--- src/rtl/pooling_pkg.sv ---
// Shared types and fixed-point sizing for the pooling sequencer.
package pooling_pkg;
  localparam int IL   = 4;
  localparam int FL   = 16;
  localparam int DW   = IL + FL;
  localparam int size = 4;

  typedef logic [DW-1:0] fx_t;

  typedef enum logic [2:0] {IDLE, FETCH, LAUNCH, WAIT, WRITE, FIN} pool_ctrl_state_t;
endpackage

--- src/rtl/pool_addr_gen.sv ---
// Window counters plus read/write address generation for 2x2 stride-2 pooling.
module pool_addr_gen #(
  parameter int DIM_W  = 7,
  parameter int ADDR_W = 16
) (
  input  logic              clk,
  input  logic              rst,
  input  logic              load,
  input  logic              advance,
  input  logic [1:0]        k,
  input  logic [DIM_W-1:0]  cfg_width,
  input  logic [DIM_W-1:0]  cfg_height,
  input  logic [ADDR_W-1:0] in_base,
  input  logic [ADDR_W-1:0] out_base,
  output logic [ADDR_W-1:0] rd_addr,
  output logic [ADDR_W-1:0] wr_addr,
  output logic              last_window
);
  logic [DIM_W-1:0]  width, ow, oh, wr, wc;
  logic [ADDR_W-1:0] ib, ob;

  always_ff @(posedge clk) begin
    if (rst) begin
      width <= '0; ow <= '0; oh <= '0; wr <= '0; wc <= '0;
      ib <= '0; ob <= '0;
    end else if (load) begin
      width <= cfg_width;
      ow    <= cfg_width >> 1;
      oh    <= cfg_height >> 1;
      ib    <= in_base;
      ob    <= out_base;
      wr    <= '0;
      wc    <= '0;
    end else if (advance) begin
      if (wc == ow - DIM_W'(1)) begin
        wc <= '0;
        wr <= wr + DIM_W'(1);
      end else begin
        wc <= wc + DIM_W'(1);
      end
    end
  end

  // k[1] selects the lower row of the window, k[0] the right column
  assign rd_addr = ib + ADDR_W'({wr, k[1]}) * ADDR_W'(width) + ADDR_W'({wc, k[0]});
  assign wr_addr = ob + ADDR_W'(wr) * ADDR_W'(ow) + ADDR_W'(wc);
  assign last_window = (wr == oh - DIM_W'(1)) && (wc == ow - DIM_W'(1));
endmodule

--- src/rtl/pooling_controller.sv ---
// Sequences 2x2 windows from activation memory through a shared mean-pooling unit.
module pooling_controller #(
  parameter int IL     = 4,
  parameter int FL     = 16,
  parameter int size   = 4,
  parameter int DIM_W  = 7,
  parameter int ADDR_W = 16,
  localparam int DW    = IL + FL
) (
  input  logic                     clk,
  input  logic                     rst,
  input  logic                     start,
  input  logic [DIM_W-1:0]         cfg_width,
  input  logic [DIM_W-1:0]         cfg_height,
  input  logic [ADDR_W-1:0]        in_base,
  input  logic [ADDR_W-1:0]        out_base,
  output logic                     busy,
  output logic                     done,
  output logic                     mem_rd_en,
  output logic [ADDR_W-1:0]        mem_rd_addr,
  input  logic [DW-1:0]            mem_rd_data,
  output logic [size-1:0][DW-1:0]  pool_im,
  output logic                     pool_en,
  output logic                     pool_input_ready,
  input  logic [DW-1:0]            pool_om,
  input  logic                     pool_done,
  output logic                     wr_en,
  output logic [ADDR_W-1:0]        wr_addr,
  output logic [DW-1:0]            wr_data
);
  import pooling_pkg::*;

  pool_ctrl_state_t state, next;
  logic [2:0] fcnt;
  logic [1:0] cap_idx;
  logic       armed, load, advance, last_window;

  pool_addr_gen #(.DIM_W(DIM_W), .ADDR_W(ADDR_W)) u_addr (
    .clk(clk), .rst(rst), .load(load), .advance(advance), .k(fcnt[1:0]),
    .cfg_width(cfg_width), .cfg_height(cfg_height),
    .in_base(in_base), .out_base(out_base),
    .rd_addr(mem_rd_addr), .wr_addr(wr_addr), .last_window(last_window)
  );

  // data for read k arrives while fcnt == k+1
  assign cap_idx = fcnt[1:0] - 2'd1;

  always_ff @(posedge clk) begin
    if (rst) begin
      state   <= IDLE;
      fcnt    <= '0;
      armed   <= 1'b0;
      pool_im <= '0;
      wr_data <= '0;
    end else begin
      state <= next;
      if (state == FETCH) begin
        fcnt <= fcnt + 3'd1;
        if (fcnt != 3'd0) pool_im[cap_idx] <= mem_rd_data;
      end else begin
        fcnt <= '0;
      end
      // a done level left over from the previous window must drop before it counts
      if (state == LAUNCH) armed <= !pool_done;
      else if (state == WAIT && !pool_done) armed <= 1'b1;
      if (state == WAIT && armed && pool_done) wr_data <= pool_om;
    end
  end

  always_comb begin
    next             = state;
    mem_rd_en        = 1'b0;
    pool_input_ready = 1'b0;
    wr_en            = 1'b0;
    done             = 1'b0;
    load             = 1'b0;
    advance          = 1'b0;
    case (state)
      IDLE: if (start) begin
        load = 1'b1;
        next = (cfg_width[DIM_W-1:1] == '0 || cfg_height[DIM_W-1:1] == '0) ? FIN : FETCH;
      end
      FETCH: begin
        mem_rd_en = !fcnt[2];
        if (fcnt == 3'd4) next = LAUNCH;
      end
      LAUNCH: begin
        pool_input_ready = 1'b1;
        next = WAIT;
      end
      WAIT: if (armed && pool_done) next = WRITE;
      WRITE: begin
        wr_en   = 1'b1;
        advance = 1'b1;
        next    = last_window ? FIN : FETCH;
      end
      FIN: begin
        done = 1'b1;
        next = IDLE;
      end
      default: next = IDLE;
    endcase
  end

  assign busy    = (state != IDLE);
  assign pool_en = busy;
endmodule

--- config.mk ---
export PLATFORM = ihp-sg13g2
export DESIGN_NAME = pooling_controller
export DESIGN_NICKNAME = d
export VERILOG_FILES = /design/src/rtl/pooling_pkg.sv /design/src/rtl/pool_addr_gen.sv /design/src/rtl/pooling_controller.sv
export SDC_FILE = /design/constraint.sdc
export NUM_CORES = 1
export LEC_CHECK = 0
export BUFFER_PORTS_ARGS = -buffer_cell sg13g2_buf_4
export CAP_MARGIN = 40
export CORE_UTILIZATION = 30
export CTS_BUF_LIST = sg13g2_buf_8
export DETAILED_ROUTE_END_ITERATION = 6
export GPL_ROUTABILITY_DRIVEN = 1
export GPL_TIMING_DRIVEN = 0
export PLACE_DENSITY = 0.57
export SYNTH_ARGS = -nofsm -noshare
export SYNTH_HDL_FRONTEND = slang
export SYNTH_HIERARCHICAL = 1
export SYNTH_SLANG_ARGS = --single-unit
--- constraint.sdc ---
create_clock -name clk -period 10.1 [get_ports clk]
set_input_delay 2.02 -clock clk [delete_from_list [all_inputs] [get_ports clk]]
set_output_delay 2.02 -clock clk [all_outputs]
set_load 0.1 [all_outputs]
=== Word-level counts from Yosys, hierarchy flattened ===
Cells that the tools add are included.

* $mul: 2
* Multiplexer cells: 18
* Bitwise logic cells: 1
* $lt $le $gt $ge: 2
* Div/mod/pow operators: 0
* Reductions and logical operators: 20
* Equality and inequality tests: 11
* $add $sub $neg: 10
* Shift-type cells: 0

{| class="wikitable"
|+ Operator list
! cell !! count
|-
| $bwmux 80 || 1
|-
| $demux 20 s2 || 1
|-
| $mux 20 || 1
|-
| $add 16x14->16 || 1
|-
| $add 16x15->16 || 1
|-
| $add 16x7->16 || 1
|-
| $add 16x8->16 || 1
|-
| $mul 8x7->15 || 1
|-
| $mux 3 || 5
|-
| $pmux 3 s5 || 1
|-
| $add 7x1->7 const B || 2
|-
| $eq 7x7->1 || 2
|-
| $sub 6x1->7 const B || 2
|-
| $mul 7x6->13 || 1
|-
| $logic_not 6->1 || 2
|-
| $eq 3x3->1 const B || 3
|-
| $mux 1 || 8
|-
| $mux 7 || 1
|-
| $eq 3x2->1 const B || 2
|-
| $logic_and 1x1->1 || 6
|-
| $reduce_bool 3->1 || 2
|-
| $ne 2x1->1 const B || 2
|-
| $reduce_and 2->1 || 2
|-
| $reduce_or 2->1 || 2
|-
| 12 further kinds || 13
|}

* Bits in writable memories: 0
* Register bits: 172
* Output and inout bits: 138
* Word-level logic and storage cells: 79
* Memories: 0
* Bits in latches: 0
* Bits in read-only memories: 0

=== Logic depth before layout (Yosys ltp) ===
Gate-level depths: netlist (run 1).

* Depth in word-level cells: 6
* Mapped depth: 21
* Mapped depth without buffers: 16

=== Hierarchy ===
Netlist (run 1), hierarchy kept.

{| class="wikitable"
|+ By module, submodules not included
! module !! sequential area each (µm²) !! instances !! cells an instance !! area an instance (µm²)
|-
| pool_addr_gen || 2,890.3 || 1 || 1,238 || 14,537.8
|-
| pooling_controller || 5,241.8 || 1 || 501 || 8,496.7
|}

=== Worst setup path after synthesis (run 1) ===
No wires, ideal clock.

* Path type: flip-flop to output port
* Start point: register, netlist name u_addr/width[4]
* End point: output wr_addr[14]
* Stages on the path, launching flop included: 18
* Path buffers: 1
* Required time: 8.080 ns
* Path slack: 4.631 ns
* Arrival time: 3.449 ns
* Path through: dfrbpq_1 > buf_16 > nand2_2 > xor2_1 > xnor2_1 > xor2_1 > xnor2_1 > xnor2_1 > o21ai_1 > nand4_1 > a221oi_1 > o21ai_1 > a221oi_1 > a21oi_2 > or2_1 > a221oi_1 > o21ai_1 > xnor2_1

{| class="wikitable"
|+ RTL lines
! what !! line !! text
|-
| to (decl) || pooling_controller.sv:28 || <nowiki>output logic [ADDR_W-1:0] wr_addr,</nowiki>
|}

=== Worst setup path in the final report (run 1) ===
* Start point: register u_addr.width[4]
* End point: output mem_rd_addr[15]

* Word-level cells in the longest chain between the ends: 3

{| class="wikitable"
|+ Ends and longest elaborated chain
! what !! line !! text
|-
| from (decl) || pool_addr_gen.sv:19 || <nowiki>logic [DIM_W-1:0] width, ow, oh, wr, wc;</nowiki>
|-
| from (signal assigned) || pool_addr_gen.sv:27 || <nowiki>width <= cfg_width;</nowiki>
|-
| $mul 8x7->15 || pool_addr_gen.sv:45 || <nowiki>assign rd_addr = ib + ADDR_W'({wr, k[1]}) * ADDR_W'(width) + ADDR_W'({wc, k[0]});</nowiki>
|-
| $add 16x15->16 || pool_addr_gen.sv:45 ||
|-
| $add 16x8->16 || pool_addr_gen.sv:45 ||
|-
| to (decl) || pooling_controller.sv:20 || <nowiki>output logic [ADDR_W-1:0] mem_rd_addr,</nowiki>
|}

No other way between the ends.

==> impl_metrics.ini, run 1 <==
[layout]
fin_nets = 2360
antenna-diode-count = 0
fin_cells = 2274
design_area_um2 = 29300
drive_gt1_frac = 0.133
areaGrowthSynthToFinish_pct = 27.4

[yosys]
netlist_area_um2 = 23000
synth.distinct_cells = 35
yosysTopAreaCell = dfrbpq_1
synthesis.instances = 1739
avgSynthCellArea_um2 = 13.2
synth.top_cell.area_share = 0.353
yosys-top-cells-area = dfrbpq_1 35%, nand2_1 11%, xnor2_1 10%
yosys_warnings = 4
seq_area_frac_synth = 0.353
synthFlopType = dfrbpq_1
ys_ff_latch = 166

[pwr]
p_sw_uw = 346
pwr-share-comb = 0.111
clkPwrFrac = 0.345
intPower_uw = 1330
p_leak_uw = 3.00
share_seq_of_total_power = 0.544
power_density_nw_per_um2 = 57.3
swShare = 0.206
peakVddDrop_mv = 2.16

[floorplanning]
pin_count = 228
taps = 0
die_area_um2 = 97400
die_h_um = 312
start_util = 0.306
core_um2 = 75200
dieWidth_um = 312
fp-row-count = 72

[timing]
worst_pin_slew_ns = 0.464
finalMaxSlewViolations = 0
clock.fmax_ghz = 0.153
finalCritPeriodShare = 0.648
max-slew-margin-rel = 0.815
layout_min_cycle_time_ns = 6.54
setup-tns-final_ns = 0
drv_fanout = 1
rsz0062_at_grt = false
finalSetupViolCount = 0
hold_violations = 0
skew_ns = 0.0133

[placed_design]
dp_hpwl_mm = 53.5
numPlacedInstances = 2219
routabilityCongestion = 0.599
io_buffers = 225
placed_area_um2 = 28200

[worst_setup_path]
crit_arrival_ns = 4.52
rr_endpoint = u_addr/wr[6]
worst_path_max_delay_cell = a221oi_1
r2r_cells = 20
startpoint_type = flip-flop
end_kind = output port
crit_type = flip-flop to output port
cp_max_fo = 8
path_cells = buf_16 > buf_1 > buf_1 > buf_1 > buf_1 > buf_1 > a221oi_1 > nor4_1 > xnor2_1 > buf_1 > xnor2_1 > xor2_1 > nand3b_1 > nand3_1 > a221oi_1 > buf_1 > nor3_1 > or4_1 > a21oi_1 > o21ai_1 > a22oi_1 > xnor2_1 > buf_4
cp-startpoint = u_addr/width[4]
cp_data_required_time_ns = 8.08
crit_top_cell = buf_1
critPathMaxStageDelay_ns = 0.32
rrSetupSlack_ns = 7.06
r2r_start = u_addr/width[4]

[drt]
drt_iter0_drc = 629
metal2_length_mm = 32.8
drc = 0
wl_metal4_mm = 1.63
vias = 13000
postRouteAntennaNets = 0
wire_per_inst_um = 28.3
dr.pass1.iters = 4
route.metal3.wl_mm = 29.9
wl_mm = 64.3
detail_route.vias_per_cell = 5.70

[clock_tree]
ctsHtreeMaxLevel = 5
ctsHoldBuffers = 0
tritoncts = built
insertion_delay_ns = 0.32
cts_resized = 0
numClockSinks = 166
clockBufferDepth = 3
clk_pin_slew_ns = 0.03
post-cts-setup-buffers = 0
numCtsBuffers = 49
ctsRootBufferMaster = buf_8

[global_routing]
grt_max_degree = 17
grt_usage = 0.0857
grt_pass1_wl_mm = 95.8
first_global_vias = 13200
grt.overflow.total = 0
grt_antenna_before_repair = 0

[worst_hold_path]
hold_depth = 2
whs_endpoint = wr_data[5]
hp-start = wr_data[5]
hold_class = flip-flop to flip-flop

[job]
maxCapViolations = 0

[run_status]
status = finished, violations left
violations = max-fanout violations
## layer usage
layer / up-vias / share of wire / track usage
Metal1: 6802 / - / -
Metal2: 5869 / 0.51 / 0.203
Metal3: 278 / 0.47 / 0.145
Metal4: 2 / 0.025 / 0.000261
Metal5: - / 0.00011 / 0
## layout make-up
cell class / count / area, µm²
plain buffers: 137 / 1110
inverters: 42 / 229
repair buffers: 316 / 3930
flip-flops and latches: 166 / 8130
multi-input cells: 1392 / 13500
clock buffers: 49 / 1160
fillers: 4913 / 45900
clock inverters: 6 / 32.7
tie cells: 166 / 1200
## critical path, delay by kind of cell, from the launching register on
kind	cells	cell delay [ns]
DFF	1	0.23
buffers and inverters	9	1.55
and+or+nand+nor	5	0.80
AOI/OAI and AO/OA	5	0.94
xor gates and xnor gates	4	0.68
## registers in the layout, indices dropped and copies added (netlist names)
signal	count
u_addr/width	7
pool_im	80
fcnt	3
u_addr/ob	16
u_addr/oh	6
wr_data	20
u_addr/ib	16
u_addr/wc	7
state	3
u_addr/wr	7
armed	1
## per-stage QoR
step	total power [µW]	setup WS [ns]	hold WS (ns)	utilization
global route	1740	3.08	0.310	0.390
finish	1680	3.56	0.300	0.390
floorplan	1040	4.63	0.284	-
global placement	1100	4.15	0.290	0.365
detailed placement	1110	3.85	0.294	0.374
CTS	1690	3.48	0.303	0.390
## power groups by stage
stage          registers, µW  logic (µW)  clock network (µW)
6_report                 914         187                 580
5_1_grt                  915         203                 619
4_1_cts                  914         188                 586
3_5_place_dp             922         188                   0
3_3_place_gp             922         178                   0
2_1_floorplan            926         112                   0
## worst max-delay path by stage
stage                            to  slack, ns
floorplan               wr_addr[14]       4.63
global placement    mem_rd_addr[15]       4.15
detailed placement  mem_rd_addr[15]       3.85
CTS                 mem_rd_addr[15]       3.48
global route        mem_rd_addr[15]       3.08
finish              mem_rd_addr[15]       3.56
## placed cells by master, fill, tap and decap left out, drive strengths merged, types with 15 or more instances in the layout
| master | netlist | layout |
|---|---|---|
| a21o | 17 | 17 |
| a21oi | 223 | 223 |
| a221oi | 17 | 17 |
| a22oi | 30 | 30 |
| and2 | 32 | 32 |
| buf | 137 | 502 |
| dfrbpq | 166 | 166 |
| inv | 42 | 48 |
| mux2 | 15 | 15 |
| nand2 | 351 | 351 |
| nand2b | 118 | 118 |
| nand3 | 25 | 25 |
| nand3b | 16 | 16 |
| nand4 | 28 | 28 |
| nor2 | 112 | 112 |
| nor2b | 21 | 21 |
| nor3 | 31 | 31 |
| o21ai | 89 | 89 |
| or2 | 20 | 20 |
| tiehi | 2 | 166 |
| xnor2 | 162 | 162 |
| xor2 | 51 | 51 |
## cells in the mapped netlist, types with 28 or more instances
library cell  instances
a21oi_1             222
a22oi_1              30
and2_1               32
buf_1               115
dfrbpq_1            166
inv_1                42
nand2_1             347
nand2b_1            118
nand4_1              28
nor2_1              112
nor3_1               31
o21ai_1              89
xnor2_1             162
xor2_1               51
## cells by family after synthesis
| group | count (synthesis) | synth area share |
|---|---|---|
| flip-flops | 166 | 0.353 |
| other | 2 | 0.000630 |
| AND/OR/NAND/NOR | 788 | 0.285 |
| multiplexers | 15 | 0.0118 |
| AO/OA/AOI/OAI | 376 | 0.157 |
| XOR/XNOR | 213 | 0.134 |
| buffers and inverters | 179 | 0.0582 |
No activity file was read; power rests on OpenSTA's default activity.
==> inputs of run 2 (changes only) <==
ABC_AREA = 1   (was unset)
PLACE_DENSITY = 0.58   (was 0.57)
clock period = 6.15 ns   (was 10.1 ns; I/O delays follow)
==> run 2 against run 1 <==
The flow still finishes with violations (max-fanout violations). Total power increased by 91%. Hold slack got worse by 0.014 ns. Wire length decreased by 15%. Non-clock buffer count decreased by 101. Synthesized cell count decreased by 9.1%. Clock-buffer cell count unchanged. Largest cell class unchanged. Clock skew decreased by 0.0074 ns. Register-to-register slack got worse by 3.4 ns. Critical path depth increased by 7. Via count decreased by 15%. Utilization increased by 0.26 points.
==> impl_metrics.ini, run 2 <==
[yosys]
avgSynthCellArea_um2 = 13.2
netlist_area_um2 = 20800
synth_mux_area_frac = 0
synth.distinct_cells = 33
synthXorXnorAreaFrac = 0.118
yosysTopAreaCell = dfrbpq_1
synth_comb_area_leader = simple AND/OR/NAND/NOR gates
synth_compound_area_frac = 0.151
synthesis.instances = 1580
yosys-top-cells-area = dfrbpq_1 39%, a21oi_1 8.4%, xnor2_1 7.5%
seq_area_frac_synth = 0.391
synthSimpleGateAreaFrac = 0.234
synth_common_cells = 241 x inv_1, 193 x a21oi_1, 186 x nand2_1
yosys_warnings = 4
ys_ff_latch = 166
synth.top_cell.area_share = 0.391
synth.most_common_cell = inv_1
synthFlopType = dfrbpq_1

[drt]
detail_route.vias_per_cell = 5.29
vias = 11000
wl_mm = 54.4
drc = 0
dr.pass1.iters = 4
postRouteAntennaNets = 0
drt_iter0_drc = 477
wire_per_inst_um = 26.1

[worst_setup_path]
end_kind = output port
rr_endpoint = u_addr/wr[6]
r2r_cells = 23
r2r_start = u_addr/width[2]
critPathMaxStageDelay_ns = 0.25
cp_max_fo = 8
startpoint_type = flip-flop
crit_type = flip-flop to output port
cp_data_required_time_ns = 4.92
rrSetupSlack_ns = 3.62
crit_top_cell = nand2_2
crit_arrival_ns = 3.51
worst_path_max_delay_cell = xnor2_1

[clock_tree]
post-cts-setup-buffers = 0
cts_resized = 0
ctsHtreeMaxLevel = 5
clockBufferDepth = 3
ctsHoldBuffers = 0
numClockSinks = 166
ctsRootBufferMaster = buf_8
tritoncts = built
clk_pin_slew_ns = 0.03
insertion_delay_ns = 0.31
numCtsBuffers = 49

[pwr]
p_leak_uw = 2.73
power_density_nw_per_um2 = 119
pwr-share-comb = 0.212
peakVddDrop_mv = 7.33
intPower_uw = 2360
share_seq_of_total_power = 0.493
p_sw_uw = 845
swShare = 0.264
clkPwrFrac = 0.295

[timing]
finalCritPeriodShare = 0.770
setup-tns-final_ns = 0
layout_setup_ws_ns = 1.41
max-slew-margin-rel = 0.797
skew_ns = 0.00585
finalSetupViolCount = 0
drv_fanout = 1
hold_violations = 0
clock.fmax_ghz = 0.211
layout_min_cycle_time_ns = 4.74
rsz0062_at_grt = false
worst_pin_slew_ns = 0.508
finalMaxSlewViolations = 0

[floorplanning]
die_area_um2 = 89000
die_h_um = 298
pin_count = 228
start_util = 0.304
dieWidth_um = 298
core_um2 = 68500
taps = 0
fp-row-count = 69

[layout]
final_common_cell = inv_1
design_area_um2 = 26900
reg_top3 = pool_im (80), wr_data (20)
antenna-diode-count = 0
final_cell_mix = 247 x inv_1, 235 x buf_4, 193 x a21oi_1, 186 x nand2_1
drive_gt1_frac = 0.181
ff_latch_area_um2 = 8130
fillers = 4459
largest_register_ffs = 80
areaGrowthSynthToFinish_pct = 29.3
fin_nets = 2170
top_register = pool_im
multiInputGateArea_um2 = 10500

[placed_design]
pre_cts_slack_ns = 1.69
placed_area_um2 = 25700
routabilityCongestion = 0.566
io_buffers = 226
dp_hpwl_mm = 45.8

[global_routing]
grt_usage = 0.0802
grt_pass1_wl_mm = 80.8
grt_antenna_before_repair = 0
grt.overflow.total = 0
first_global_vias = 11100
grt_max_degree = 17

[worst_hold_path]
hold_depth = 2
hold_class = flip-flop to flip-flop
whs_endpoint = pool_im[61]
hp-start = pool_im[61]

[job]
maxCapViolations = 0

[run_status]
status = finished, violations left
violations = max-fanout violations
[run 2: per-stage QoR]
step                 util  total power (µW)  hold WS (ns)  instances
floorplan               -              2050         0.270       1744
global placement    0.369              2240         0.280       1970
detailed placement  0.375              2270         0.285       2029
CTS                 0.393              3220         0.292       2084
global route        0.393              3320         0.308       2084
finish              0.393              3200         0.286       2084
[run 2: cell type report]
cell class / count / area share
multi-input cells: 1100 / 0.389
flip-flops and latches: 166 / 0.302
repair buffers: 285 / 0.138
inverters: 245 / 0.0500
tie cells: 166 / 0.0448
clock buffers: 49 / 0.0430
plain buffers: 67 / 0.0315
clock inverters: 6 / 0.00121
[run 2: power groups by stage]
stage | Sequential, µW | Clock (µW) | Combinational, µW
2_1_floorplan | 1630 | 0 | 426
3_3_place_gp | 1590 | 0 | 655
3_5_place_dp | 1590 | 0 | 681
4_1_cts | 1580 | 959 | 683
5_1_grt | 1580 | 1010 | 731
6_report | 1580 | 945 | 678
[run 2: layer usage]
layer / part of all wire / wire, µm / vias to the layer above / global-route usage
Metal2: 0.54 / 29400 / 4858 / 0.197
Metal1: - / - / 5970 / -
Metal5: 0.00057 / 31 / - / 0
Metal3: 0.43 / 23300 / 197 / 0.126
Metal4: 0.030 / 1660 / 2 / 0.00484
[run 2: cells by family (layout without fill, tap and decap cells)]
kind of cell / count (synthesis) / count (layout)
AND/OR/NAND/NOR: 588 / 588
AO/OA/AOI/OAI: 343 / 343
buffers and inverters: 312 / 652
XOR/XNOR: 169 / 169
flip-flops: 166 / 166
other: 2 / 166
[run 2: how the worst max path moves through the flow]
stage	from	end
floorplan	u_addr/width[5]	wr_addr[15]
global placement	u_addr/width[2]	wr_addr[15]
detailed placement	u_addr/wr[0]	wr_addr[15]
CTS	u_addr/wr[3]	wr_addr[15]
global route	u_addr/wr[3]	wr_addr[15]
finish	u_addr/wr[3]	wr_addr[14]
[run 2: critical path: cells and delay by family (launching register included)]
family,cells,cell delay (ns)
flip-flops,1,0.21
AND/OR/NAND/NOR,20,1.26
buffers and inverters,4,0.61
AO/OA/AOI/OAI,3,0.47
XOR/XNOR,3,0.64
==> inputs of run 3 (changes only) <==
clock period = 4.7 ns   (was 6.15 ns; I/O delays follow)
==> run 3 against run 2 <==
The flow still finishes with violations (max-fanout violations). Hold slack hardly changed. Wire length hardly changed. Clock power is 31% higher. First-iteration DRC count is 3.1% higher. Largest power group unchanged. Combinational power is 31% higher. Sequential power is 31% higher. Non-clock buffer count is 3 higher. Sequential cell count stayed put. Critical path type unchanged. Via count is 0.29% higher. Clock-buffer cell count stayed put. Clock skew hardly changed. Register-to-register slack worse by 1.4 ns.
==> impl_metrics.ini, run 3 (synthesis gave the netlist of run 2 again) <==
[drt]
wl_metal4_mm = 1.72
vias = 11100
wl_mm = 54.4
drt_iter0_drc = 492
detail_route.vias_per_cell = 5.30
drc = 0
postRouteAntennaNets = 0
wire_per_inst_um = 26.1
metal2_length_mm = 29.3
dr.pass1.iters = 5
route.metal3.wl_mm = 23.3

[timing]
rsz0062_at_grt = false
skew_ns = 0.00632
hold_violations = 0
finalCritPeriodShare = 0.916
clock.fmax_ghz = 0.232
layout_min_cycle_time_ns = 4.31
setup-tns-final_ns = 0
max-slew-margin-rel = 0.797
finalSetupViolCount = 0
drv_fanout = 1
worst_pin_slew_ns = 0.509
finalMaxSlewViolations = 0

[worst_hold_path]
hold_class = flip-flop to flip-flop
hold_depth = 2
hp-start = pool_im[61]

[global_routing]
grt_pass1_wl_mm = 80.8
grt.overflow.total = 0
first_global_vias = 11100
grt_antenna_before_repair = 0
grt_max_degree = 17
grt_usage = 0.0802

[run_status]
violations = max-fanout violations
status = finished, violations left

[worst_setup_path]
r2r_cells = 23
cp_top_family = simple AND/OR/NAND/NOR gates
cp_data_required_time_ns = 3.76
crit_arrival_ns = 3.37
crit_type = flip-flop to output port
critPathMaxStageDelay_ns = 0.21
cp.depth = 33
end_kind = output port
cp-startpoint = u_addr/wr[0]
cp_max_fo = 8
worst_path_max_delay_cell = dfrbpq_1
startpoint_type = flip-flop
crit_top_cell = nand2_2
critPathBufInv = 5
r2r_start = u_addr/width[1]

[pwr]
swShare = 0.264
share_seq_of_total_power = 0.493
p_leak_uw = 2.73
power_density_nw_per_um2 = 156
p_sw_uw = 1110
clkPwrFrac = 0.295
peakVddDrop_mv = 9.58
intPower_uw = 3080
pwr-share-comb = 0.212

[clock_tree]
numCtsBuffers = 49
numClockSinks = 166
clockBufferDepth = 3
ctsHtreeMaxLevel = 5
clk_pin_slew_ns = 0.03
ctsRootBufferMaster = buf_8
tritoncts = built
insertion_delay_ns = 0.31

[layout]
fin_nets = 2173
reg_top3 = pool_im (80), wr_data (20)
areaGrowthSynthToFinish_pct = 29.5
final_common_cell = inv_1
top_register = pool_im
final_cell_mix = 247 x inv_1, 235 x buf_4, 193 x a21oi_1, 186 x nand2_1
antenna-diode-count = 0
largest_register_ffs = 80
drive_gt1_frac = 0.185
postLayoutCoreUtil = 0.393

[floorplanning]
start_util = 0.304
pin_count = 228
die_area_um2 = 89000
dieWidth_um = 298
core_um2 = 68500
die_h_um = 298
taps = 0
fp-row-count = 69

[placed_design]
dp_hpwl_mm = 45.8
io_buffers = 226
routabilityCongestion = 0.566

[job]
maxCapViolations = 0
## run 3: changes by cell type in the layout (fill, tap and decap cells not counted)
cell / previous run / this run
buf_1: 90 / 84
buf_2: 16 / 25
## run 3: area by class of cell
| class | instances | area, µm² |
|---|---|---|
| Inverter | 245 | 1340 |
| Clock inverter | 6 | 32.7 |
| Clock buffer | 49 | 1160 |
| Multi-Input combinational cell | 1100 | 10500 |
| Sequential cell | 166 | 8130 |
| Timing Repair Buffer | 288 | 3750 |
| Buffer | 67 | 847 |
| Fill cell | 4461 | 41600 |
| Tie cell | 166 | 1200 |
## run 3: timing repair
item                       in CTS  in global routing
hold buffers                    0                  0
setup buffers                   0                  3
gates resized for setup         0                  7
setup endpoints to repair       0                  6
## run 3: worst reg2reg max path: stages, from the launching register on
cell and delay [ns]:
dfrbpq_1 0.19, buf_8 0.08, buf_1 0.16, nor2_1 0.14, nand2_1 0.10, nor2_1 0.11, inv_1 0.06, nor2_1 0.11
inv_1 0.05, a21oi_1 0.10, nand2_1 0.08, o21ai_1 0.05, nand2_1 0.11, nor2_1 0.11, inv_1 0.07, nor2_1 0.11
nand2_1 0.07, inv_1 0.06, nand2_1 0.07, nor2_1 0.13, nand2_1 0.10, nor2_1 0.13, o21ai_1 0.08, a21oi_1 0.08
## run 3: worst paths after layout
kind / to / slack (ns)
hold / removal: pool_im[61] / 0.29
setup reg to reg: u_addr/wr[6] / 2.22
setup / recovery: wr_addr[14] / 0.39
hold reg to reg: pool_im[61] / 0.29
## run 3: stage by stage
step	total power, µW	setup slack [ns]	hold WS, ns	instance area [µm²]	instances
floorplan	2690	0.907	0.270	22000	1744
global placement	2940	0.876	0.280	25300	1970
detailed placement	2970	0.529	0.285	25700	2029
CTS	4210	0.172	0.292	26900	2084
global route	4350	0.00593	0.308	26900	2087
finish	4190	0.393	0.286	26900	2087
## run 3: power by group through the flow
stage | Clock (µW) | Combinational (µW) | Sequential, µW
after floorplan | 0 | 557 | 2130
after global placement | 0 | 856 | 2080
after detailed placement | 0 | 891 | 2080
after CTS | 1250 | 893 | 2070
after global routing | 1320 | 958 | 2070
final | 1240 | 889 | 2070
## run 3: layer usage
layer | track usage | share of wire | vias up
Metal1 | - | - | 5973
Metal2 | 0.197 | 0.54 | 4863
Metal3 | 0.126 | 0.43 | 218
Metal4 | 0.00484 | 0.032 | 5
Metal5 | 0 | 0.00074 | -
